This run uses the IHP SG13G2 PDK with a modified .lib file. The gates' delay, capacitance and power values were changed, so the results differ from those of the original IHP SG13G2. The other PDK files (.lef, .gds, wire RC) are unchanged.

==> src/rtl/dispensador_billetes_if.sv <==
// -----------------------------------------------------------------------------
// dispensador_billetes_if
//   Bill-mechanism handshake between the dispenser controller and the
//   mechanism that physically delivers one bill at a time.
//
//   Signals:
//     bill_req   - controller requests the current bill (held until accepted)
//     bill_denom - denomination code of the current bill (0=largest .. 3=smallest),
//                  stable for as long as bill_req is high
//     bill_ack   - mechanism accepted the current bill; a transfer is any cycle
//                  with bill_req and bill_ack both high
//
//   Modports:
//     master - the controller (drives req/denom, receives ack)
//     slave  - the mechanism (receives req/denom, drives ack)
// -----------------------------------------------------------------------------
interface dispensador_billetes_if;
  logic       bill_req;
  logic [1:0] bill_denom;
  logic       bill_ack;

  modport master (
    output bill_req,
    output bill_denom,
    input  bill_ack
  );

  modport slave (
    input  bill_req,
    input  bill_denom,
    output bill_ack
  );
endinterface

==> src/rtl/dispensador_billetes.sv <==
// -----------------------------------------------------------------------------
// dispensador_billetes
//   Cash-dispenser controller. A withdrawal request (one-cycle strobe plus
//   amount) is first planned greedily as DENOM_0/1/2/3 bills; amounts that are
//   not a multiple of the smallest bill, or that need more than MAX_BILLS
//   bills, are rejected before any bill is requested. Accepted requests are
//   paid out one bill at a time over the req/ack handshake of the bill
//   interface, and completion / error / bill count are reported.
//
//   Optional feature (compile-time macro DISPENSER_TIMEOUT_EN):
//     defined   - each bill must be acknowledged within ACK_TIMEOUT cycles of
//                 REQ, otherwise the request ends with error code 11.
//     undefined - REQ waits for the acknowledge indefinitely.
//
//   Ports:
//     clk               in   clock
//     reset             in   synchronous, active-low reset
//     entregar_dinero_i in   one-cycle dispense request strobe
//     monto_i           in   amount, sampled with the strobe
//     bill_if           master side of the bill handshake (req/denom/ack)
//     busy_o            out  high whenever the controller is not IDLE
//     dispense_done_o   out  one-cycle success pulse
//     dispense_error_o  out  one-cycle failure pulse
//     error_code_o      out  00 none, 01 not a multiple, 10 too many bills,
//                            11 mechanism timeout; held until next request
//     bills_dispensed_o out  bills acknowledged in the current/last request
// -----------------------------------------------------------------------------
module dispensador_billetes #(
  parameter int unsigned DATA_W      = 32,
  parameter int unsigned DENOM_0     = 100,
  parameter int unsigned DENOM_1     = 50,
  parameter int unsigned DENOM_2     = 20,
  parameter int unsigned DENOM_3     = 10,
  parameter int unsigned MAX_BILLS   = 40,
  parameter int unsigned ACK_TIMEOUT = 255
) (
  input  logic                  clk,
  input  logic                  reset,
  input  logic                  entregar_dinero_i,
  input  logic [DATA_W-1:0]     monto_i,
  dispensador_billetes_if.master bill_if,
  output logic                  busy_o,
  output logic                  dispense_done_o,
  output logic                  dispense_error_o,
  output logic [1:0]            error_code_o,
  output logic [7:0]            bills_dispensed_o
);

  // ---------------------------------------------------------------------------
  // Constants
  // ---------------------------------------------------------------------------
  localparam logic [2:0] S_IDLE   = 3'd0;
  localparam logic [2:0] S_PLAN   = 3'd1;
  localparam logic [2:0] S_SELECT = 3'd2;
  localparam logic [2:0] S_REQ    = 3'd3;
  localparam logic [2:0] S_DONE   = 3'd4;
  localparam logic [2:0] S_ERR    = 3'd5;

  localparam logic [1:0] ERR_NONE    = 2'b00;
  localparam logic [1:0] ERR_NOTMULT = 2'b01;
  localparam logic [1:0] ERR_TOOMANY = 2'b10;
  localparam logic [1:0] ERR_TIMEOUT = 2'b11;

  localparam logic [DATA_W-1:0] D0 = DATA_W'(DENOM_0);
  localparam logic [DATA_W-1:0] D1 = DATA_W'(DENOM_1);
  localparam logic [DATA_W-1:0] D2 = DATA_W'(DENOM_2);
  localparam logic [DATA_W-1:0] D3 = DATA_W'(DENOM_3);

  localparam logic [7:0] MAX_BILLS_C = 8'(MAX_BILLS);

  // ---------------------------------------------------------------------------
  // Greedy helpers
  // ---------------------------------------------------------------------------
  // Code of the largest denomination not exceeding r. Callers only use it
  // when r >= D3, so the fall-through to code 3 is always a valid choice.
  function automatic logic [1:0] pick_code(input logic [DATA_W-1:0] r);
    if (r >= D0)      return 2'd0;
    else if (r >= D1) return 2'd1;
    else if (r >= D2) return 2'd2;
    else              return 2'd3;
  endfunction

  function automatic logic [DATA_W-1:0] denom_val(input logic [1:0] code);
    case (code)
      2'd0:    return D0;
      2'd1:    return D1;
      2'd2:    return D2;
      default: return D3;
    endcase
  endfunction

  // ---------------------------------------------------------------------------
  // State
  // ---------------------------------------------------------------------------
  logic [2:0]        state_q,    state_d;
  logic [DATA_W-1:0] amt_q,      amt_d;
  logic [DATA_W-1:0] rest_q,     rest_d;
  logic [7:0]        plan_cnt_q, plan_cnt_d;
  logic [7:0]        bills_q,    bills_d;
  logic [1:0]        err_code_q, err_code_d;
  logic [1:0]        denom_q,    denom_d;
  logic              req_q,      req_d;
  logic              busy_q,     busy_d;
  logic              done_q,     done_d;
  logic              error_q,    error_d;
`ifdef DISPENSER_TIMEOUT_EN
  logic [7:0]        tmo_q,      tmo_d;
  localparam logic [7:0] TMO_LAST = 8'(ACK_TIMEOUT - 1);
`endif

  // ---------------------------------------------------------------------------
  // Next-state logic
  // ---------------------------------------------------------------------------
  always_comb begin
    state_d    = state_q;
    amt_d      = amt_q;
    rest_d     = rest_q;
    plan_cnt_d = plan_cnt_q;
    bills_d    = bills_q;
    err_code_d = err_code_q;
    denom_d    = denom_q;
`ifdef DISPENSER_TIMEOUT_EN
    tmo_d      = tmo_q;
`endif

    case (state_q)
      S_IDLE: begin
        if (entregar_dinero_i) begin
          amt_d      = monto_i;
          rest_d     = monto_i;
          plan_cnt_d = 8'd0;
          bills_d    = 8'd0;
          err_code_d = ERR_NONE;
          state_d    = S_PLAN;
        end
      end

      // Dry run of the payout: nothing reaches the mechanism until the whole
      // amount is known to be payable, so a rejected request never leaves a
      // partial payout behind.
      S_PLAN: begin
        if (rest_q == '0) begin
          rest_d  = amt_q;
          state_d = S_SELECT;
        end else if (rest_q < D3) begin
          err_code_d = ERR_NOTMULT;
          state_d    = S_ERR;
        end else if (plan_cnt_q == MAX_BILLS_C) begin
          err_code_d = ERR_TOOMANY;
          state_d    = S_ERR;
        end else begin
          rest_d     = rest_q - denom_val(pick_code(rest_q));
          plan_cnt_d = plan_cnt_q + 8'd1;
        end
      end

      S_SELECT: begin
        if (rest_q == '0) begin
          state_d = S_DONE;
        end else begin
          denom_d = pick_code(rest_q);
`ifdef DISPENSER_TIMEOUT_EN
          tmo_d   = 8'd0;
`endif
          state_d = S_REQ;
        end
      end

      S_REQ: begin
        if (bill_if.bill_ack) begin
          // denom_q was picked from rest_q, so this cannot underflow.
          rest_d  = rest_q - denom_val(denom_q);
          bills_d = bills_q + 8'd1;
          state_d = S_SELECT;
        end
`ifdef DISPENSER_TIMEOUT_EN
        // tmo_q counts completed REQ cycles; an ack in the last allowed
        // cycle still wins over the timeout.
        else if (tmo_q == TMO_LAST) begin
          err_code_d = ERR_TIMEOUT;
          state_d    = S_ERR;
        end else begin
          tmo_d = tmo_q + 8'd1;
        end
`endif
      end

      S_DONE:  state_d = S_IDLE;
      S_ERR:   state_d = S_IDLE;
      default: state_d = S_IDLE;
    endcase

    // Outputs are decoded from the next state so they are registered and
    // line up exactly with the state they describe.
    busy_d  = (state_d != S_IDLE);
    req_d   = (state_d == S_REQ);
    done_d  = (state_d == S_DONE);
    error_d = (state_d == S_ERR);
  end

  // ---------------------------------------------------------------------------
  // Registers
  // ---------------------------------------------------------------------------
  always_ff @(posedge clk) begin
    if (!reset) begin
      state_q    <= S_IDLE;
      amt_q      <= '0;
      rest_q     <= '0;
      plan_cnt_q <= 8'd0;
      bills_q    <= 8'd0;
      err_code_q <= ERR_NONE;
      denom_q    <= 2'd0;
      req_q      <= 1'b0;
      busy_q     <= 1'b0;
      done_q     <= 1'b0;
      error_q    <= 1'b0;
`ifdef DISPENSER_TIMEOUT_EN
      tmo_q      <= 8'd0;
`endif
    end else begin
      state_q    <= state_d;
      amt_q      <= amt_d;
      rest_q     <= rest_d;
      plan_cnt_q <= plan_cnt_d;
      bills_q    <= bills_d;
      err_code_q <= err_code_d;
      denom_q    <= denom_d;
      req_q      <= req_d;
      busy_q     <= busy_d;
      done_q     <= done_d;
      error_q    <= error_d;
`ifdef DISPENSER_TIMEOUT_EN
      tmo_q      <= tmo_d;
`endif
    end
  end

  // ---------------------------------------------------------------------------
  // Outputs
  // ---------------------------------------------------------------------------
  assign bill_if.bill_req   = req_q;
  assign bill_if.bill_denom = denom_q;
  assign busy_o             = busy_q;
  assign dispense_done_o    = done_q;
  assign dispense_error_o   = error_q;
  assign error_code_o       = err_code_q;
  assign bills_dispensed_o  = bills_q;

endmodule

==> src/flat_wrapper.sv <==
// flat-port wrapper written by rule: the top's interface ports become plain ports
module dispensador_billetes_flat 
#(
  parameter int unsigned DATA_W      = 32,
  parameter int unsigned DENOM_0     = 100,
  parameter int unsigned DENOM_1     = 50,
  parameter int unsigned DENOM_2     = 20,
  parameter int unsigned DENOM_3     = 10,
  parameter int unsigned MAX_BILLS   = 40,
  parameter int unsigned ACK_TIMEOUT = 255
)
  (clk, reset, entregar_dinero_i, monto_i, busy_o, dispense_done_o, dispense_error_o, error_code_o, bills_dispensed_o, bill_if_bill_req, bill_if_bill_denom, bill_if_bill_ack);
  dispensador_billetes_if bill_if_i ();
  input  logic clk;
  input  logic reset;
  input  logic entregar_dinero_i;
  input  logic [DATA_W-1:0] monto_i;
  output logic busy_o;
  output logic dispense_done_o;
  output logic dispense_error_o;
  output logic [1:0] error_code_o;
  output logic [7:0] bills_dispensed_o;
  output wire logic [$bits(bill_if_i.bill_req)-1:0] bill_if_bill_req;
  output wire logic [$bits(bill_if_i.bill_denom)-1:0] bill_if_bill_denom;
  input wire logic [$bits(bill_if_i.bill_ack)-1:0] bill_if_bill_ack;
  assign bill_if_bill_req = bill_if_i.bill_req;
  assign bill_if_bill_denom = bill_if_i.bill_denom;
  assign bill_if_i.bill_ack = bill_if_bill_ack;
  dispensador_billetes #(.DATA_W(DATA_W), .DENOM_0(DENOM_0), .DENOM_1(DENOM_1), .DENOM_2(DENOM_2), .DENOM_3(DENOM_3), .MAX_BILLS(MAX_BILLS), .ACK_TIMEOUT(ACK_TIMEOUT)) u_core (.clk(clk), .reset(reset), .entregar_dinero_i(entregar_dinero_i), .monto_i(monto_i), .bill_if(bill_if_i), .busy_o(busy_o), .dispense_done_o(dispense_done_o), .dispense_error_o(dispense_error_o), .error_code_o(error_code_o), .bills_dispensed_o(bills_dispensed_o));
endmodule
==> config.mk <==
export PLATFORM = ihp-sg13g2
export DESIGN_NAME = dispensador_billetes_flat
export DESIGN_NICKNAME = d
export VERILOG_FILES = /design/src/rtl/dispensador_billetes_if.sv /design/src/rtl/dispensador_billetes.sv /design/src/flat_wrapper.sv
export SDC_FILE = /design/constraint.sdc
export NUM_CORES = 1
export LEC_CHECK = 0
export BUFFER_PORTS_ARGS = -buffer_cell sg13g2_buf_1
export CORE_MARGIN = 22
export CORE_UTILIZATION = 60
export CTS_BUF_LIST = sg13g2_buf_16
export CTS_CLUSTER_SIZE = 4
export DETAILED_ROUTE_END_ITERATION = 10
export GPL_ROUTABILITY_DRIVEN = 0
export GPL_TIMING_DRIVEN = 0
export LIB_FILES = /design/modified/sg13g2_stdcell_typ_1p20V_25C.lib
export PLACE_DENSITY = 0.8
export SLEW_MARGIN = 20
export SYNTH_ARGS = -nofsm -noshare
export SYNTH_HDL_FRONTEND = slang
export SYNTH_SLANG_ARGS = --single-unit
==> constraint.sdc <==
create_clock -name clk -period 2.1 [get_ports clk]
set_input_delay 0.42 -clock clk [delete_from_list [all_inputs] [get_ports clk]]
set_output_delay 0.42 -clock clk [all_outputs]
set_load 0.02 [all_outputs]
==> ihp-sg13g2_excerpts/config.mk <==
# From ihp-sg13g2/config.mk (excerpt)
# The design's config.mk overrides what is set with ?=.
export DONT_USE_CELLS += \
sg13g2_lgcp_1 \
sg13g2_sighold \
sg13g2_slgcp_1 \
sg13g2_dfrbp_2
export MIN_ROUTING_LAYER    ?= Metal2
export MAX_ROUTING_LAYER    ?= Metal5
==> ihp-sg13g2_excerpts/tech.lef <==
# From ihp-sg13g2/lef/sg13g2_tech.lef (excerpt)
LAYER Metal1
  TYPE ROUTING ;
  DIRECTION HORIZONTAL ;
  PITCH 0.42 ;
  WIDTH 0.16 ;
END Metal1
LAYER Metal2
  TYPE ROUTING ;
  DIRECTION VERTICAL ;
  PITCH 0.48 ;
  WIDTH 0.20 ;
END Metal2
LAYER Metal3
  TYPE ROUTING ;
  DIRECTION HORIZONTAL ;
  PITCH 0.42 ;
  WIDTH 0.20 ;
END Metal3
LAYER Metal4
  TYPE ROUTING ;
  DIRECTION VERTICAL ;
  PITCH 0.48 ;
  WIDTH 0.20 ;
END Metal4
LAYER Metal5
  TYPE ROUTING ;
  DIRECTION HORIZONTAL ;
  PITCH 0.42 ;
  WIDTH 0.20 ;
END Metal5
# From ihp-sg13g2/lef/sg13g2_stdcell.lef (excerpt)
SITE CoreSite
  CLASS CORE ;
  SIZE 0.48 BY 3.78 ;
END CoreSite
==> ihp-sg13g2_excerpts/setRC.tcl <==
# From ihp-sg13g2/setRC.tcl (excerpt)
# Resistance in kohm and capacitance in pF, per um of wire. Final timing uses extracted values instead.
set_layer_rc -layer Metal2 -resistance 2.53519E-03 -capacitance 1.69121E-04
set_layer_rc -layer Metal3 -resistance 1.54329E-03 -capacitance 1.82832E-04
set_layer_rc -layer Metal4 -resistance 6.31424E-04 -capacitance 1.66454E-04
set_layer_rc -layer Metal5 -resistance 6.84051E-04 -capacitance 8.57431E-05
set_wire_rc -signal -resistance 2.07259E-03 -capacitance 1.73072E-04
set_wire_rc -clock -resistance 2.48603E-03 -capacitance 1.44812E-04
==> ihp-sg13g2_excerpts/modified/cells.lib <==
/* modified .lib (not the original values) */
/* Excerpt of the modified library that the flow read. Cells: for some kinds of gate, the type with
   the most total area after synthesis of run 1. It also covers part of the worst setup path after
   layout of run 1. Delay tables are given for some arcs of that path, cut to the rows and columns
   near its slews and loads. Where several tables fit an arc's edges, the slowest sets its delay;
   tables that set no delay on this path are left out. The other tables are samples, cut to their
   first index points. Other cells, attributes and tables are omitted. */
/* /design/modified/sg13g2_stdcell_typ_1p20V_25C.lib (modified) */
library (sg13g2_stdcell_typ_1p20V_25C) {
  delay_model : table_lookup;
  capacitive_load_unit (1,pf);
  leakage_power_unit : "1pW";
  time_unit : "1ns";
  voltage_unit : "1V";
  input_threshold_pct_fall : 50;
  input_threshold_pct_rise : 50;
  nom_voltage : 1.2;
  output_threshold_pct_fall : 50;
  output_threshold_pct_rise : 50;
  slew_lower_threshold_pct_fall : 20;
  slew_lower_threshold_pct_rise : 20;
  slew_upper_threshold_pct_fall : 80;
  slew_upper_threshold_pct_rise : 80;
  power_lut_template (POWER_7x7ds1) {
    variable_1 : input_transition_time;
    variable_2 : total_output_net_capacitance;
  }
  lu_table_template (TIMING_DELAY_7x7ds1) {
    variable_1 : input_net_transition;
    variable_2 : total_output_net_capacitance;
  }
  power_lut_template (passive_POWER_7x1ds1) {
    variable_1 : input_transition_time;
  }
  cell (sg13g2_a21oi_1) {
    area : 9.072;
    cell_leakage_power : 233.533;
    pin (Y) {
      direction : "output";
      function : "!((A1*A2)+B1)";
      internal_power () {
        related_pin : "B1";
        rise_power (POWER_7x7ds1) {
          index_1 ("0.0186, 0.0966");
          index_2 ("0.001, 0.0234, 0.039");
          values ( \
            "0.0035056, 0.00420504, 0.00414052", \
            "0.00341268, 0.00381602, 0.0038911" \
          );
        }
      }
    }
    pin (A1) {
      direction : "input";
      capacitance : 0.00244128;
      rise_capacitance : 0.0024186;
      fall_capacitance : 0.00246396;
    }
    pin (A2) {
      direction : "input";
      capacitance : 0.00247009;
      rise_capacitance : 0.00250761;
      fall_capacitance : 0.00243256;
    }
    pin (B1) {
      direction : "input";
      capacitance : 0.00233141;
      rise_capacitance : 0.00238853;
      fall_capacitance : 0.00227431;
    }
  }
  cell (sg13g2_a221oi_1) {
    area : 14.5152;
    pin (Y) {
      direction : "output";
      function : "!((A1*A2)+(B1*B2)+C1)";
      timing () {
        related_pin : "B2";
        timing_sense : negative_unate;
        timing_type : combinational;
        when : "(A1 * !A2 * B1 * !C1)";
        cell_rise (TIMING_DELAY_7x7ds1) {
          index_1 ("0.0186, 0.0966");
          index_2 ("0.001, 0.0234");
          values ( \
            "0.068695, 0.196416", \
            "0.0872109, 0.216058" \
          );
        }
      }
    }
    pin (A1) {
      direction : "input";
      capacitance : 0.00240291;
      rise_capacitance : 0.00238241;
      fall_capacitance : 0.0024234;
    }
    pin (A2) {
      direction : "input";
      capacitance : 0.002432;
      rise_capacitance : 0.00247112;
      fall_capacitance : 0.00239289;
    }
    pin (B1) {
      direction : "input";
      capacitance : 0.00236887;
      rise_capacitance : 0.00236213;
      fall_capacitance : 0.00237561;
    }
    pin (B2) {
      direction : "input";
      capacitance : 0.00244668;
      rise_capacitance : 0.00249905;
      fall_capacitance : 0.00239431;
    }
    pin (C1) {
      direction : "input";
      capacitance : 0.00231328;
      rise_capacitance : 0.00237603;
      fall_capacitance : 0.00225053;
    }
  }
  cell (sg13g2_and2_1) {
    area : 9.072;
    cell_leakage_power : 195.406;
    pin (X) {
      direction : "output";
      function : "(A*B)";
    }
    pin (A) {
      direction : "input";
      capacitance : 0.00231373;
      rise_capacitance : 0.00231538;
      fall_capacitance : 0.00231207;
    }
    pin (B) {
      direction : "input";
      capacitance : 0.00230787;
      rise_capacitance : 0.00235644;
      fall_capacitance : 0.00225929;
    }
  }
  cell (sg13g2_and4_1) {
    area : 14.5152;
    pin (X) {
      direction : "output";
      function : "(A*B*C*D)";
      timing () {
        related_pin : "A";
        timing_sense : positive_unate;
        timing_type : combinational;
        cell_rise (TIMING_DELAY_7x7ds1) {
          index_1 ("0.174, 0.3294, 0.6408");
          index_2 ("0.001, 0.0234, 0.039");
          values ( \
            "0.102739, 0.154266, 0.182198", \
            "0.125362, 0.178118, 0.20619", \
            "0.157731, 0.21437, 0.242396" \
          );
        }
      }
    }
    pin (A) {
      direction : "input";
      capacitance : 0.00215649;
      rise_capacitance : 0.00214432;
      fall_capacitance : 0.00216866;
    }
    pin (B) {
      direction : "input";
      capacitance : 0.00227117;
      rise_capacitance : 0.00230254;
      fall_capacitance : 0.00223979;
    }
    pin (C) {
      direction : "input";
      capacitance : 0.00226698;
      rise_capacitance : 0.00230682;
      fall_capacitance : 0.00222714;
    }
    pin (D) {
      direction : "input";
      capacitance : 0.00227423;
      rise_capacitance : 0.00232266;
      fall_capacitance : 0.00222579;
    }
  }
  cell (sg13g2_buf_1) {
    area : 7.2576;
    cell_leakage_power : 260.348;
    pin (X) {
      direction : "output";
      function : "A";
      timing () {
        related_pin : "A";
        timing_sense : positive_unate;
        timing_type : combinational;
        cell_rise (TIMING_DELAY_7x7ds1) {
          index_1 ("0.0186, 0.0966");
          index_2 ("0.0234, 0.039, 0.0648, 0.108, 0.18");
          values ( \
            "0.069189, 0.0953346, 0.138491, 0.210581, 0.330731", \
            "0.0895368, 0.115725, 0.158814, 0.231014, 0.351106" \
          );
        }
      }
    }
    pin (A) {
      direction : "input";
      capacitance : 0.00228602;
      rise_capacitance : 0.00231566;
      fall_capacitance : 0.00225639;
    }
  }
  cell (sg13g2_dfrbpq_1) {
    area : 48.9888;
    cell_leakage_power : 750.459;
    pin (Q) {
      direction : "output";
      function : "IQ";
      timing () {
        related_pin : "CLK";
        timing_sense : non_unate;
        timing_type : rising_edge;
        cell_fall (TIMING_DELAY_7x7ds1) {
          index_1 ("0.0186, 0.0966");
          index_2 ("0.001, 0.0234, 0.039");
          values ( \
            "0.135771, 0.184024, 0.214483", \
            "0.168867, 0.217231, 0.247811" \
          );
        }
      }
    }
    pin (CLK) {
      direction : "input";
      capacitance : 0.00202187;
      rise_capacitance : 0.00216763;
      fall_capacitance : 0.00185181;
      internal_power () {
        rise_power (passive_POWER_7x1ds1) {
          index_1 ("0.0186, 0.0966, 0.174");
          values ( \
            "0.0123724, 0.0119398, 0.0119693" \
          );
        }
      }
    }
    pin (D) {
      direction : "input";
      capacitance : 0.00103632;
      rise_capacitance : 0.00102896;
      fall_capacitance : 0.0010437;
    }
    pin (RESET_B) {
      direction : "input";
      capacitance : 0.00371326;
      rise_capacitance : 0.00372051;
      fall_capacitance : 0.00370722;
    }
    ff (IQ,IQN) {
      clear : "RESET_B'";
      clocked_on : "CLK";
      next_state : "D";
    }
  }
  cell (sg13g2_inv_1) {
    area : 5.4432;
    cell_leakage_power : 90.0946;
    pin (Y) {
      direction : "output";
      function : "!(A)";
      timing () {
        related_pin : "A";
        timing_sense : negative_unate;
        timing_type : combinational;
        cell_rise (TIMING_DELAY_7x7ds1) {
          index_1 ("0.0186, 0.0966");
          index_2 ("0.001, 0.0234");
          values ( \
            "0.0143953, 0.0594278", \
            "0.0278834, 0.0891653" \
          );
        }
      }
    }
    pin (A) {
      direction : "input";
      capacitance : 0.00235131;
      rise_capacitance : 0.00239374;
      fall_capacitance : 0.00230888;
    }
  }
  cell (sg13g2_mux2_1) {
    area : 18.144;
    cell_leakage_power : 408.923;
    pin (X) {
      direction : "output";
      function : "(!S*A0)+(S*A1)";
      timing () {
        related_pin : "A0";
        timing_sense : positive_unate;
        timing_type : combinational;
        cell_rise (TIMING_DELAY_7x7ds1) {
          index_1 ("0.0186, 0.0966");
          index_2 ("0.001, 0.0234");
          values ( \
            "0.0458799, 0.0868911", \
            "0.0665036, 0.107708" \
          );
        }
      }
    }
    pin (A0) {
      direction : "input";
      capacitance : 0.00255811;
      rise_capacitance : 0.00259717;
      fall_capacitance : 0.00251903;
    }
    pin (A1) {
      direction : "input";
      capacitance : 0.00265384;
      rise_capacitance : 0.00269275;
      fall_capacitance : 0.00261493;
    }
    pin (S) {
      direction : "input";
      capacitance : 0.00464629;
      rise_capacitance : 0.00468886;
      fall_capacitance : 0.00460371;
    }
  }
  cell (sg13g2_nand2_1) {
    area : 7.2576;
    cell_leakage_power : 177.115;
    pin (Y) {
      direction : "output";
      function : "!(A*B)";
    }
    pin (A) {
      direction : "input";
      capacitance : 0.00239532;
      rise_capacitance : 0.00242994;
      fall_capacitance : 0.0023607;
    }
    pin (B) {
      direction : "input";
      capacitance : 0.00247184;
      rise_capacitance : 0.0025697;
      fall_capacitance : 0.00237397;
    }
  }
  cell (sg13g2_nand3_1) {
    area : 9.072;
    pin (Y) {
      direction : "output";
      function : "!(A*B*C)";
      timing () {
        related_pin : "B";
        timing_sense : negative_unate;
        timing_type : combinational;
        cell_fall (TIMING_DELAY_7x7ds1) {
          index_1 ("0.0186, 0.0966");
          index_2 ("0.001, 0.0234");
          values ( \
            "0.039453, 0.139596", \
            "0.0586827, 0.165068" \
          );
        }
      }
    }
    pin (A) {
      direction : "input";
      capacitance : 0.00239021;
      rise_capacitance : 0.00242006;
      fall_capacitance : 0.00236035;
    }
    pin (B) {
      direction : "input";
      capacitance : 0.00249788;
      rise_capacitance : 0.00258538;
      fall_capacitance : 0.00241038;
    }
    pin (C) {
      direction : "input";
      capacitance : 0.00247271;
      rise_capacitance : 0.00257321;
      fall_capacitance : 0.00237221;
    }
  }
  cell (sg13g2_nor2_1) {
    area : 7.2576;
    cell_leakage_power : 183.261;
    pin (Y) {
      direction : "output";
      function : "!(A+B)";
    }
    pin (A) {
      direction : "input";
      capacitance : 0.00328393;
      rise_capacitance : 0.00325315;
      fall_capacitance : 0.00331471;
    }
    pin (B) {
      direction : "input";
      capacitance : 0.00315258;
      rise_capacitance : 0.00323219;
      fall_capacitance : 0.00307297;
    }
  }
  cell (sg13g2_nor3_1) {
    area : 9.072;
    pin (Y) {
      direction : "output";
      function : "!(A+B+C)";
      timing () {
        related_pin : "A";
        timing_sense : negative_unate;
        timing_type : combinational;
        cell_rise (TIMING_DELAY_7x7ds1) {
          index_1 ("0.0186, 0.0966, 0.174");
          index_2 ("0.0234, 0.039, 0.0648");
          values ( \
            "0.234262, 0.350321, 0.5419", \
            "0.257536, 0.373959, 0.56621", \
            "0.275981, 0.392585, 0.584902" \
          );
        }
      }
    }
    pin (A) {
      direction : "input";
      capacitance : 0.00325186;
      rise_capacitance : 0.00320774;
      fall_capacitance : 0.00329597;
    }
    pin (B) {
      direction : "input";
      capacitance : 0.00326404;
      rise_capacitance : 0.00325366;
      fall_capacitance : 0.00327443;
    }
    pin (C) {
      direction : "input";
      capacitance : 0.00313066;
      rise_capacitance : 0.00321427;
      fall_capacitance : 0.00304705;
    }
  }
  cell (sg13g2_o21ai_1) {
    area : 9.072;
    cell_leakage_power : 221.62;
    pin (Y) {
      direction : "output";
      function : "!((A1+A2)*B1)";
      timing () {
        related_pin : "A1";
        timing_sense : negative_unate;
        timing_type : combinational;
        cell_rise (TIMING_DELAY_7x7ds1) {
          index_1 ("0.0186, 0.0966, 0.174");
          index_2 ("0.001, 0.0234, 0.039");
          values ( \
            "0.0501311, 0.16772, 0.248238", \
            "0.0715112, 0.192024, 0.272754", \
            "0.085413, 0.212824, 0.293849" \
          );
        }
      }
      internal_power () {
        related_pin : "B1";
        rise_power (POWER_7x7ds1) {
          index_1 ("0.0186, 0.0966, 0.174");
          index_2 ("0.001, 0.0234");
          values ( \
            "0.00212315, 0.002767", \
            "0.00193088, 0.00247109", \
            "0.00211677, 0.00228974" \
          );
        }
      }
    }
    pin (A1) {
      direction : "input";
      capacitance : 0.00316926;
      rise_capacitance : 0.00325633;
      fall_capacitance : 0.00308218;
    }
    pin (A2) {
      direction : "input";
      capacitance : 0.00314016;
      rise_capacitance : 0.00331589;
      fall_capacitance : 0.00296444;
    }
    pin (B1) {
      direction : "input";
      capacitance : 0.00301705;
      rise_capacitance : 0.00310164;
      fall_capacitance : 0.00293246;
    }
  }
  cell (sg13g2_or2_1) {
    area : 9.072;
    pin (X) {
      direction : "output";
      function : "(A+B)";
      timing () {
        related_pin : "A";
        timing_sense : positive_unate;
        timing_type : combinational;
        cell_rise (TIMING_DELAY_7x7ds1) {
          index_1 ("0.0186, 0.0966, 0.174");
          index_2 ("0.001, 0.0234");
          values ( \
            "0.062567, 0.135799", \
            "0.103819, 0.177631", \
            "0.130422, 0.205199" \
          );
        }
      }
    }
    pin (A) {
      direction : "input";
      capacitance : 0.00202437;
      rise_capacitance : 0.00201663;
      fall_capacitance : 0.00203212;
    }
    pin (B) {
      direction : "input";
      capacitance : 0.00188364;
      rise_capacitance : 0.00192615;
      fall_capacitance : 0.00184112;
    }
  }
  cell (sg13g2_or4_1) {
    area : 14.5152;
    cell_leakage_power : 184.922;
    pin (X) {
      direction : "output";
      function : "(A+B+C+D)";
    }
    pin (A) {
      direction : "input";
      capacitance : 0.00212204;
      rise_capacitance : 0.00213284;
      fall_capacitance : 0.00211124;
    }
    pin (B) {
      direction : "input";
      capacitance : 0.00204766;
      rise_capacitance : 0.00207645;
      fall_capacitance : 0.00201889;
    }
    pin (C) {
      direction : "input";
      capacitance : 0.0020208;
      rise_capacitance : 0.0020626;
      fall_capacitance : 0.001979;
    }
    pin (D) {
      direction : "input";
      capacitance : 0.00195348;
      rise_capacitance : 0.00203899;
      fall_capacitance : 0.00186797;
    }
  }
  cell (sg13g2_tiehi) {
    area : 7.2576;
    cell_leakage_power : 117.294;
    pin (L_HI) {
      direction : "output";
      function : "1";
    }
  }
  cell (sg13g2_xnor2_1) {
    area : 14.5152;
    cell_leakage_power : 249.302;
    pin (Y) {
      direction : "output";
      function : "!(A^B)";
      timing () {
        related_pin : "A";
        timing_sense : non_unate;
        timing_type : combinational;
        cell_rise (TIMING_DELAY_7x7ds1) {
          index_1 ("0.0186, 0.0966");
          index_2 ("0.001, 0.0234, 0.039");
          values ( \
            "0.0522203, 0.178958, 0.265293", \
            "0.0786603, 0.20984, 0.296524" \
          );
        }
      }
    }
    pin (A) {
      direction : "input";
      capacitance : 0.00489096;
      rise_capacitance : 0.00491983;
      fall_capacitance : 0.00486208;
    }
    pin (B) {
      direction : "input";
      capacitance : 0.00442683;
      rise_capacitance : 0.00444536;
      fall_capacitance : 0.0044083;
    }
  }
}
# results with the modified .lib
## The excerpt's cells in the synthesized netlist of run 1

Cells by type:

| cell type | count | area of all instances (um2) |
|---|---|---|
| dfrbpq_1 | 91 | 4458.0 |
| a21oi_1 | 105 | 952.6 |
| o21ai_1 | 95 | 861.8 |
| nand2_1 | 101 | 733.0 |
| buf_1 | 80 | 580.6 |
| nor2_1 | 80 | 580.6 |
| a221oi_1 | 28 | 406.4 |
| nand3_1 | 39 | 353.8 |
| nor3_1 | 37 | 335.7 |
| and2_1 | 30 | 272.2 |
| xnor2_1 | 14 | 203.2 |
| inv_1 | 27 | 147.0 |
| or4_1 | 10 | 145.2 |
| and4_1 | 6 | 87.1 |
| mux2_1 | 4 | 72.6 |
| or2_1 | 8 | 72.6 |
| tiehi | 1 | 7.3 |
| types not in the excerpt (20) | 223 | 2602.8 |
| all cells | 979 | 12872.3 |

## Cell delays on the worst setup path of the routed design of run 1

Extracted parasitics: loads include the wires, and delays are computed at the effective capacitance, not at the whole load.

| launch | value |
|---|---|
| path kind | register to register |
| launch clock arrival | 0.1202 ns |

Arcs:

| cell type | timing arc | edge in and out | wire delay to the input (ns) | input transition (ns) | output load (pF) | arc delay (ns) |
|---|---|---|---|---|---|---|
| dfrbpq_1 | CLK to Q | rise to fall | 0.0000 | 0.0129 | 0.0090 | 0.1506 |
| buf_8 | A to X | fall to fall | 0.0000 | 0.0320 | 0.0086 | 0.0433 |
| buf_1 | A to X | fall to fall | 0.0001 | 0.0116 | 0.0401 | 0.0849 |
| nor3_1 | A to Y | fall to rise | 0.0006 | 0.0773 | 0.0250 | 0.2631 |
| and4_1 | A to X | rise to rise | 0.0005 | 0.2854 | 0.0030 | 0.1236 |
| buf_1 | A to X | rise to rise | 0.0000 | 0.0276 | 0.0360 | 0.0922 |
| nand3_1 | B to Y | rise to fall | 0.0008 | 0.0913 | 0.0029 | 0.0665 |
| buf_1 | A to X | fall to fall | 0.0000 | 0.0415 | 0.0251 | 0.0729 |
| a221oi_1 | B2 to Y | fall to rise | 0.0002 | 0.0504 | 0.0124 | 0.1415 |
| or2_1 | A to X | rise to rise | 0.0002 | 0.1376 | 0.0052 | 0.1318 |
| buf_4 | A to X | rise to rise | 0.0000 | 0.0384 | 0.0482 | 0.0717 |
| buf_2 | A to X | rise to rise | 0.0006 | 0.0377 | 0.0219 | 0.0582 |
| buf_1 | A to X | rise to rise | 0.0002 | 0.0328 | 0.0652 | 0.1423 |
| buf_2 | A to X | rise to rise | 0.0002 | 0.1616 | 0.0227 | 0.0887 |
| buf_1 | A to X | rise to rise | 0.0001 | 0.0359 | 0.0494 | 0.1170 |
| a21oi_1 | B1 to Y | rise to fall | 0.0006 | 0.1236 | 0.0032 | 0.0361 |
| a221oi_1 | B2 to Y | fall to rise | 0.0000 | 0.0355 | 0.0047 | 0.0938 |

| end of the path | value |
|---|---|
| arrival | 1.9027 ns |
| data required time | 2.1028 ns |
| setup slack | 0.2001 ns |

# results with the modified .lib
==> results_dict.tcl, run 1 <==
set metrics [dict create \
    grt_pass1_wl_um 54700 \
    switching_power_mw 1.19 \
    crit_fanout 8 \
    n_antenna_cell 0 \
    fin_cells 1204 \
    vias 8254 \
    dieArea_um2 36300 \
    dp_hpwl_um 28500 \
    wirelength_metal2_um 14900 \
    gr-usage-all-layers_pct 13.4 \
    taps 0 \
    slowest_stage "nor3_1" \
    end_kind "register" \
    postCtsSetupBuffers 0 \
    post-route-period-util_pct 90.5 \
    path_class "reg -> reg" \
    drc_errors 0 \
    io_pins 52 \
    cts_hold_buf 0 \
    critPathLaunch "u_core.rest_q[10]" \
    netlist_area_um2 12900 \
    cts-root-buf "buf_16" \
    dr_wl_metal4_um 3940 \
    final-hold-violation-count 0 \
    ctsResizeCount 0 \
    fp.dieH_um 190 \
    crit_arrival_ps 1900 \
    hold_end "u_core.amt_q[2]" \
    ys_types 37 \
    critical_path.top_delay_family "buffers and inverters" \
    r2r_cells 16 \
    yosysSeqAreaShare_pct 34.6 \
    violations "fanout limit" \
    ys_ff_latch 91 \
    synth_top_cell_area_share_pct 34.6 \
    layout-drive-gt1-share_pct 4.82 \
    vias_per_cell 6.86 \
    syn_inst 979 \
    cts_sinks 91 \
    overflow 0 \
    max_stage_delay_ps 260 \
    dr.pass1.iters 5 \
    antenna_found_initial 0 \
    cts_tree "done" \
    rrSetupSlack_ps 200 \
    whs_path_depth 2 \
    grt_start_max_net_pins 17 \
    hp-class "reg -> reg" \
    pwr-share-comb_pct 18.5 \
    synthToLayoutAreaGrowth_pct 17.6 \
    syn_avg_cell_area_um2 13.1 \
    cts_buffers 17 \
    r2r_end "u_core.rest_q[3]" \
    antenna_left 0 \
    fmax_ghz 0.526 \
    synth_area_leader_cell "dfrbpq_1" \
    setup_viol 0 \
    wire_per_inst_um 30.0 \
    seq_power_share_pct 42.6 \
    crit_chain "buf_8 > buf_1 > nor3_1 > and4_1 > buf_1 > nand3_1 > buf_1 > a221oi_1 > or2_1 > buf_4 > buf_2 > buf_1 > buf_2 > buf_1 > a21oi_1 > a221oi_1" \
    swShare_pct 17.8 \
    rsz0062_at_grt "false" \
    placed_cells 1182 \
    path_common_cell "buf_1" \
    clock_skew_ps 4.61 \
    slew_viol_final 0 \
    status "finished with violations" \
    synthTopCellsByArea "dfrbpq_1, a21oi_1, o21ai_1" \
    drv_fanout 1 \
    cp-start-kind "register" \
    max_cap_violations 0 \
    htreeDepth 4 \
    die_x_um 190 \
    vdd_drop_max_mv 39.0 \
    yosys_warnings 1 \
    clkLatencyLatePin_ps 120 \
    pwr-share-clk_pct 38.9 \
    drt_iter0_markers 696 \
    critPathBufInv 9 \
    crit_required_ps 2100 \
    wl_metal3_um 16700 \
    final_cell_mix "buf_1, a21oi_1, nand2_1" \
    leakage_nw 867 \
    p_per_area_nw_per_um2 440 \
    fin_crit_ps 1900 \
    core_um2 21000 \
    n_fill_cell 1052 \
    nets 1237 \
    hold_start "u_core.amt_q[2]" \
    drt_wl_total_um 36100 \
    tightest_slew_ps 460 \
    grt_pass1_vias 7851 \
    initial_core_util_pct 61.4 \
    portBuffers 50 \
    clkTransAtPathRegs_ps 10 \
    reg2reg_from "u_core.rest_q[10]" \
    row_count 38 \
    internal-power_mw 5.48 \
    clockBufferDepth 2 \
    tns_ps 0 \
    final_common_cell "buf_1" \
    synth_flop_cell "dfrbpq_1" \
    slew_headroom_pct 81.6 \
]
kinds of logic after synthesis:
group	share of synthesized area (%)
xor+xnor	2.82
buf+inv	9.33
compound gates	21.7
mux	0.564
flops	34.6
simple gates	30.9
other cells	0.0564
power groups by stage:
| stage | logic, mW | registers [mW] | clock network [mW] |
|---|---|---|---|
| 2_1_floorplan | 0.857 | 2.84 | 0 |
| 3_3_place_gp | 1.10 | 2.85 | 0 |
| 3_5_place_dp | 1.18 | 2.85 | 0 |
| 4_1_cts | 1.19 | 2.84 | 2.61 |
| 5_1_grt | 1.31 | 2.85 | 2.66 |
| 6_report | 1.23 | 2.84 | 2.60 |
worst min-delay path: stages (launching register included):
cell      delay [ps]
dfrbpq_1         140
nand2b_1          30
a21oi_1           30
per-stage QoR:
step	area (um^2)	power, mW	hold slack, ps	setup slack (ps)	util [%]
3_5_place_dp	14300	4.03	230	296	68.4
3_3_place_gp	13900	3.94	226	559	66.3
2_1_floorplan	13500	3.69	218	688	-
4_1_cts	15100	6.64	234	251	72.3
6_report	15100	6.67	233	200	72.3
5_1_grt	15100	6.82	241	107	72.3
state kept, by name, indices dropped and copies added (netlist names):
register and cells:
u_core.bill_if.bill_denom 2, u_core.plan_cnt_q 8, u_core.dispense_error_o 1, u_core.busy_o 1, u_core.state_q 3, u_core.amt_q 32
u_core.bills_dispensed_o 8, u_core.dispense_done_o 1, u_core.bill_if.bill_req 1, u_core.error_code_o 2, u_core.rest_q 32
layout make-up:
cell class / instances / area, um^2 / area share (%)
Sequential cell: 91 / 4460 / 29.4
Timing Repair Buffer: 113 / 820 / 5.42
Clock buffer: 17 / 771 / 5.09
Tie cell: 91 / 660 / 4.36
Multi-Input combinational cell: 747 / 7210 / 47.6
Buffer: 112 / 1040 / 6.89
Inverter: 28 / 158 / 1.04
Clock inverter: 5 / 27.2 / 0.180
synthesized netlist by cell type (2+ instances only):
master    number
a21oi_1      105
a21o_1        25
nor4_1        16
nand3b_1       7
xor2_1        11
nand2_1      101
nor3_1        37
buf_2         16
o21ai_1       95
buf_8          6
and4_1         6
or3_1         10
or2_1          8
dfrbpq_1      91
inv_1         27
or4_1         10
nand2b_1      52
nor4_2         3
and3_1         7
nand4_1       22
a22oi_1       23
and2_1        30
buf_1         80
nor2_1        80
nand3_1       39
xnor2_1       14
nor2_2         2
nor2b_1        9
mux2_1         4
buf_4          9
a221oi_1      28
routing by layer:
layer / track usage [%] / vias to the layer above / share of wire, %
Metal5: 0.310 / - / 1.6
Metal4: 1.44 / 54 / 11
Metal3: 22.4 / 593 / 46
Metal2: 30.4 / 3750 / 41
Metal1: - / 3857 / -
worst max path at each step:
stage / end / slack (ps) / cells past startpoint
CTS: u_core.rest_q[3] / 250 / 16
detailed placement: u_core.rest_q[3] / 300 / 16
global placement: u_core.rest_q[31] / 560 / 12
floorplan: u_core.rest_q[31] / 690 / 12
global route: u_core.rest_q[3] / 110 / 16
finish: u_core.rest_q[3] / 200 / 16
No activity file was read; power rests on OpenSTA's default activity.
==> run 2: changes to the inputs <==
--- a/config.mk
+++ b/config.mk
@@ -6,6 +6,7 @@
 export NUM_CORES = 1
 export LEC_CHECK = 0
 export BUFFER_PORTS_ARGS = -buffer_cell sg13g2_buf_1
+export CORE_ASPECT_RATIO = 0.6
 export CORE_MARGIN = 22
 export CORE_UTILIZATION = 60
 export CTS_BUF_LIST = sg13g2_buf_16
# results with the modified .lib
==> results_dict.tcl, run 2 (synthesized netlist as in run 1, its figures left out) <==
set metrics [dict create \
    antenna_found_initial 0 \
    cts_tree "done" \
    rrSetupSlack_ps 170 \
    path_common_cell "buf_1" \
    whs_path_depth 2 \
    cp-start-kind "register" \
    clkTransAtPathRegs_ps 10 \
    dieArea_um2 36700 \
    fp.dieH_um 157 \
    crit_fanout 8 \
    postCtsSetupBuffers 0 \
    gr-usage-all-layers_pct 14.1 \
    max_stage_delay_ps 240 \
    initial_core_util_pct 62.3 \
    tns_ps 0 \
    drt_iter0_markers 775 \
    vias_per_cell 6.82 \
    slew_viol_final 0 \
    cts_buffers 17 \
    drc_errors 0 \
    setup_viol 0 \
    clock_skew_ps 10.8 \
    vdd_drop_max_mv 8.42 \
    largestRegisters "u_core.amt_q: 32 flops, u_core.rest_q: 32 flops" \
    dr.pass1.iters 5 \
    clkLatencyLatePin_ps 120 \
    critPathBufInv 9 \
    crit_arrival_ps 1950 \
    post-route-period-util_pct 92.1 \
    end_kind "register" \
    dp_hpwl_um 31500 \
    final_common_cell "buf_1" \
    antenna_left 0 \
    slowest_stage "nor3_1" \
    r2r_cells 16 \
    synthToLayoutAreaGrowth_pct 17.6 \
    n_antenna_cell 0 \
    layout-drive-gt1-share_pct 4.82 \
    nets 1237 \
    critical_path.top_delay_family "buffers and inverters" \
    path_class "reg -> reg" \
    crit_required_ps 2120 \
    die_x_um 233 \
    vias 8212 \
    final_cell_mix "buf_1, a21oi_1, nand2_1" \
    overflow 0 \
    hp-class "reg -> reg" \
    violations "fanout limit" \
    setup_ws_ps 167 \
    drv_fanout 1 \
    status "finished with violations" \
    final-hold-violation-count 0 \
    core_um2 20700 \
    rsz0062_at_grt "false" \
    fin_cells 1204 \
    clockBufferDepth 2 \
    fin_crit_ps 1930 \
    grt_pass1_wl_um 57600 \
    cts_hold_buf 0 \
    portBuffers 50 \
    grt_start_max_net_pins 17 \
    max_cap_violations 0 \
    slew_headroom_pct 82.5 \
    ctsResizeCount 0 \
    worstSetupPathDepth 16 \
    drt_wl_total_um 38800 \
    fmax_ghz 0.517 \
    pre_cts_slack_ps 283 \
    finalPower_mw 6.72 \
    row_count 29 \
    cts_sinks 91 \
    tightest_slew_ps 440 \
    io_pins 52 \
    placed_cells 1182 \
    leakage_nw 829 \
    htreeDepth 4 \
    wire_per_inst_um 32.3 \
    grt_pass1_vias 8191 \
    cts-root-buf "buf_16" \
    taps 0 \
    crit_chain "buf_8 > buf_1 > nor3_1 > and4_1 > buf_1 > nand3_1 > buf_1 > a221oi_1 > or2_1 > buf_4 > buf_2 > buf_1 > buf_2 > buf_1 > o21ai_1 > a21oi_1" \
    p_per_area_nw_per_um2 444 \
]
run 2: cell counts in the layout (fill, tap and decap cells not counted):
Identical to the previous run, type by type.
run 2: metrics by stage:
step	util, %	hold WS (ps)	area (um^2)
after floorplan	-	218	13500
after global placement	67.2	225	13900
after detailed placement	69.4	227	14300
after CTS	73.2	234	15100
after global routing	73.2	242	15100
final	73.2	233	15100
run 2: cell type report:
type | instances | area [um^2]
inverter | 28 | 158
buffer | 112 | 1040
clock buffer | 17 | 771
multi-input combinational | 747 | 7210
clock inverter | 5 | 27.2
timing repair buffer | 113 | 820
tie | 91 | 660
sequential | 91 | 4460
fill | 1053 | 5530
run 2: worst paths after layout:
path                                             start                     end
worst max-delay path                 u_core.rest_q[10]        u_core.rest_q[9]
worst min-delay path            u_core.error_code_o[1]  u_core.error_code_o[1]
worst min register to register  u_core.error_code_o[1]  u_core.error_code_o[1]
worst max register to register       u_core.rest_q[10]        u_core.rest_q[9]
run 2: report_power, final:
group,internal [mW],switching [mW]
Sequential,2.79,0.0495
Clock,2.08,0.522
Combinational,0.600,0.670
run 2: tightest hold or removal path, cell delays in order (launching register included):
cell	delay, ps
dfrbpq_1	150
a21oi_1	30
nor3_1	20
run 2: metal layers:
layer   GRT usage [%]  up-vias  wire length [um]
Metal1              -     3839                 -
Metal2           27.1     3660             14200
Metal3           26.6      573             19500
Metal4          0.756      140              3040
Metal5           1.72        -              2090
==> run 3: changes to the inputs <==
--- a/config.mk
+++ b/config.mk
@@ -15,6 +15,7 @@
 export GPL_ROUTABILITY_DRIVEN = 0
 export GPL_TIMING_DRIVEN = 0
 export LIB_FILES = /design/modified/sg13g2_stdcell_typ_1p20V_25C.lib
+export MAX_ROUTING_LAYER = Metal4
 export PLACE_DENSITY = 0.8
 export SLEW_MARGIN = 20
 export SYNTH_ARGS = -nofsm -noshare
# results with the modified .lib
==> results_dict.tcl, run 3 (synthesized netlist as in run 1, its figures left out) <==
set metrics [dict create \
    setup_ws_ps 125 \
    finalPower_mw 6.74 \
    core_um2 20700 \
    post-route-period-util_pct 94.0 \
    taps 0 \
    internal-power_mw 5.48 \
    nets 1237 \
    clkTransAtPathRegs_ps 10 \
    r2r_cells 16 \
    pre_cts_slack_ps 283 \
    fp.dieH_um 157 \
    crit_arrival_ps 1990 \
    pwr-share-clk_pct 38.7 \
    drc_errors 0 \
    drt_wl_total_um 39100 \
    switching_power_mw 1.26 \
    wire_per_inst_um 32.5 \
    whs_path_depth 2 \
    clkLatencyLatePin_ps 130 \
    crit_required_ps 2120 \
    leakage_nw 829 \
    path_class "reg -> reg" \
    rsz0062_at_grt "false" \
    io_pins 52 \
    antenna_found_initial 0 \
    cts_tree "done" \
    hp-class "reg -> reg" \
    clockBufferDepth 2 \
    final-hold-violation-count 0 \
    max_cap_violations 0 \
    grt_pass1_wl_um 58100 \
    slew_viol_final 0 \
    cts_hold_buf 0 \
    clock_skew_ps 11.6 \
    final_common_cell "buf_1" \
    vias 8228 \
    initial_core_util_pct 62.3 \
    drt_iter0_markers 919 \
    tns_ps 0 \
    portBuffers 50 \
    fin_cells 1204 \
    postCtsSetupBuffers 0 \
    p_per_area_nw_per_um2 445 \
    row_count 29 \
    setup_viol 0 \
    seq_power_share_pct 42.2 \
    antenna_left 0 \
    place_area_um2 14300 \
    largestRegisters "u_core.amt_q: 32 flops, u_core.rest_q: 32 flops" \
    dr.pass1.iters 5 \
    gr-usage-all-layers_pct 19.8 \
    fmax_ghz 0.506 \
    swShare_pct 18.7 \
    final_cell_area_um2 15100 \
    n_fill_cell 1053 \
    ctsResizeCount 0 \
    drv_fanout 1 \
    overflow 0 \
    fin_util_pct 73.2 \
    pwr-share-comb_pct 19.1 \
    cp-start-kind "register" \
    status "finished with violations" \
    synthToLayoutAreaGrowth_pct 17.6 \
    dp_hpwl_um 31500 \
    hold_ws_ps 234 \
    crit_fanout 8 \
    end_kind "register" \
    grt_pass1_vias 8223 \
    vias_per_cell 6.83 \
    htreeDepth 4 \
    violations "fanout limit" \
    fin_crit_ps 1970 \
    placed_cells 1182 \
    final_cell_mix "buf_1, a21oi_1, nand2_1" \
    grt_start_max_net_pins 17 \
    tightest_slew_ps 464 \
    vdd_drop_max_mv 8.32 \
    cts_sinks 91 \
    dieArea_um2 36700 \
    n_antenna_cell 0 \
    slew_headroom_pct 81.5 \
    cts_buffers 17 \
    die_x_um 233 \
    layout-drive-gt1-share_pct 4.82 \
    cts-root-buf "buf_16" \
]
-- run 3: cell counts in the layout (fill, tap and decap cells not counted) --
Identical to the previous run, type by type.
-- run 3: final cells by class --
class                           count  area, um^2  share of cell area [%]
Multi-Input combinational cell    747        7210                    47.6
Sequential cell                    91        4460                    29.4
Clock inverter                      5        27.2                   0.180
Tie cell                           91         660                    4.36
Buffer                            112        1040                    6.89
Timing Repair Buffer              113         820                    5.42
Inverter                           28         158                    1.04
Clock buffer                       17         771                    5.09
-- run 3: per-layer routing --
layer / vias up / GRT usage (%) / routed length (um)
Metal2: 3744 / 27.7 / 14100
Metal1: 3841 / - / -
Metal4: 0 / 0.484 / 3420
Metal5: - / - / 0
Metal3: 643 / 28.3 / 21600
-- run 3: final timing paths --
| kind | end | slack (ps) | startpoint |
|---|---|---|---|
| worst max register to register | u_core.rest_q[9] | 130 | u_core.rest_q[10] |
| worst min register to register | u_core.amt_q[29] | 230 | u_core.amt_q[29] |
| worst min-delay path | u_core.amt_q[29] | 230 | u_core.amt_q[29] |
| worst max-delay path | u_core.rest_q[9] | 130 | u_core.rest_q[10] |
-- run 3: critical path, stage by stage (launching register included) --
cell and delay, ps:
dfrbpq_1 150, buf_8 40, buf_1 80, nor3_1 250
and4_1 120, buf_1 90, nand3_1 70, buf_1 80
a221oi_1 170, or2_1 140, buf_4 70, buf_2 80
buf_1 140, buf_2 100, buf_1 140, o21ai_1 80
a21oi_1 50
-- run 3: power groups by stage --
stage / clock [mW] / sequential [mW] / combinational (mW)
floorplan: 0 / 2.84 / 0.857
global placement: 0 / 2.85 / 1.11
detailed placement: 0 / 2.85 / 1.20
CTS: 2.61 / 2.84 / 1.21
global route: 2.67 / 2.85 / 1.33
finish: 2.61 / 2.84 / 1.29
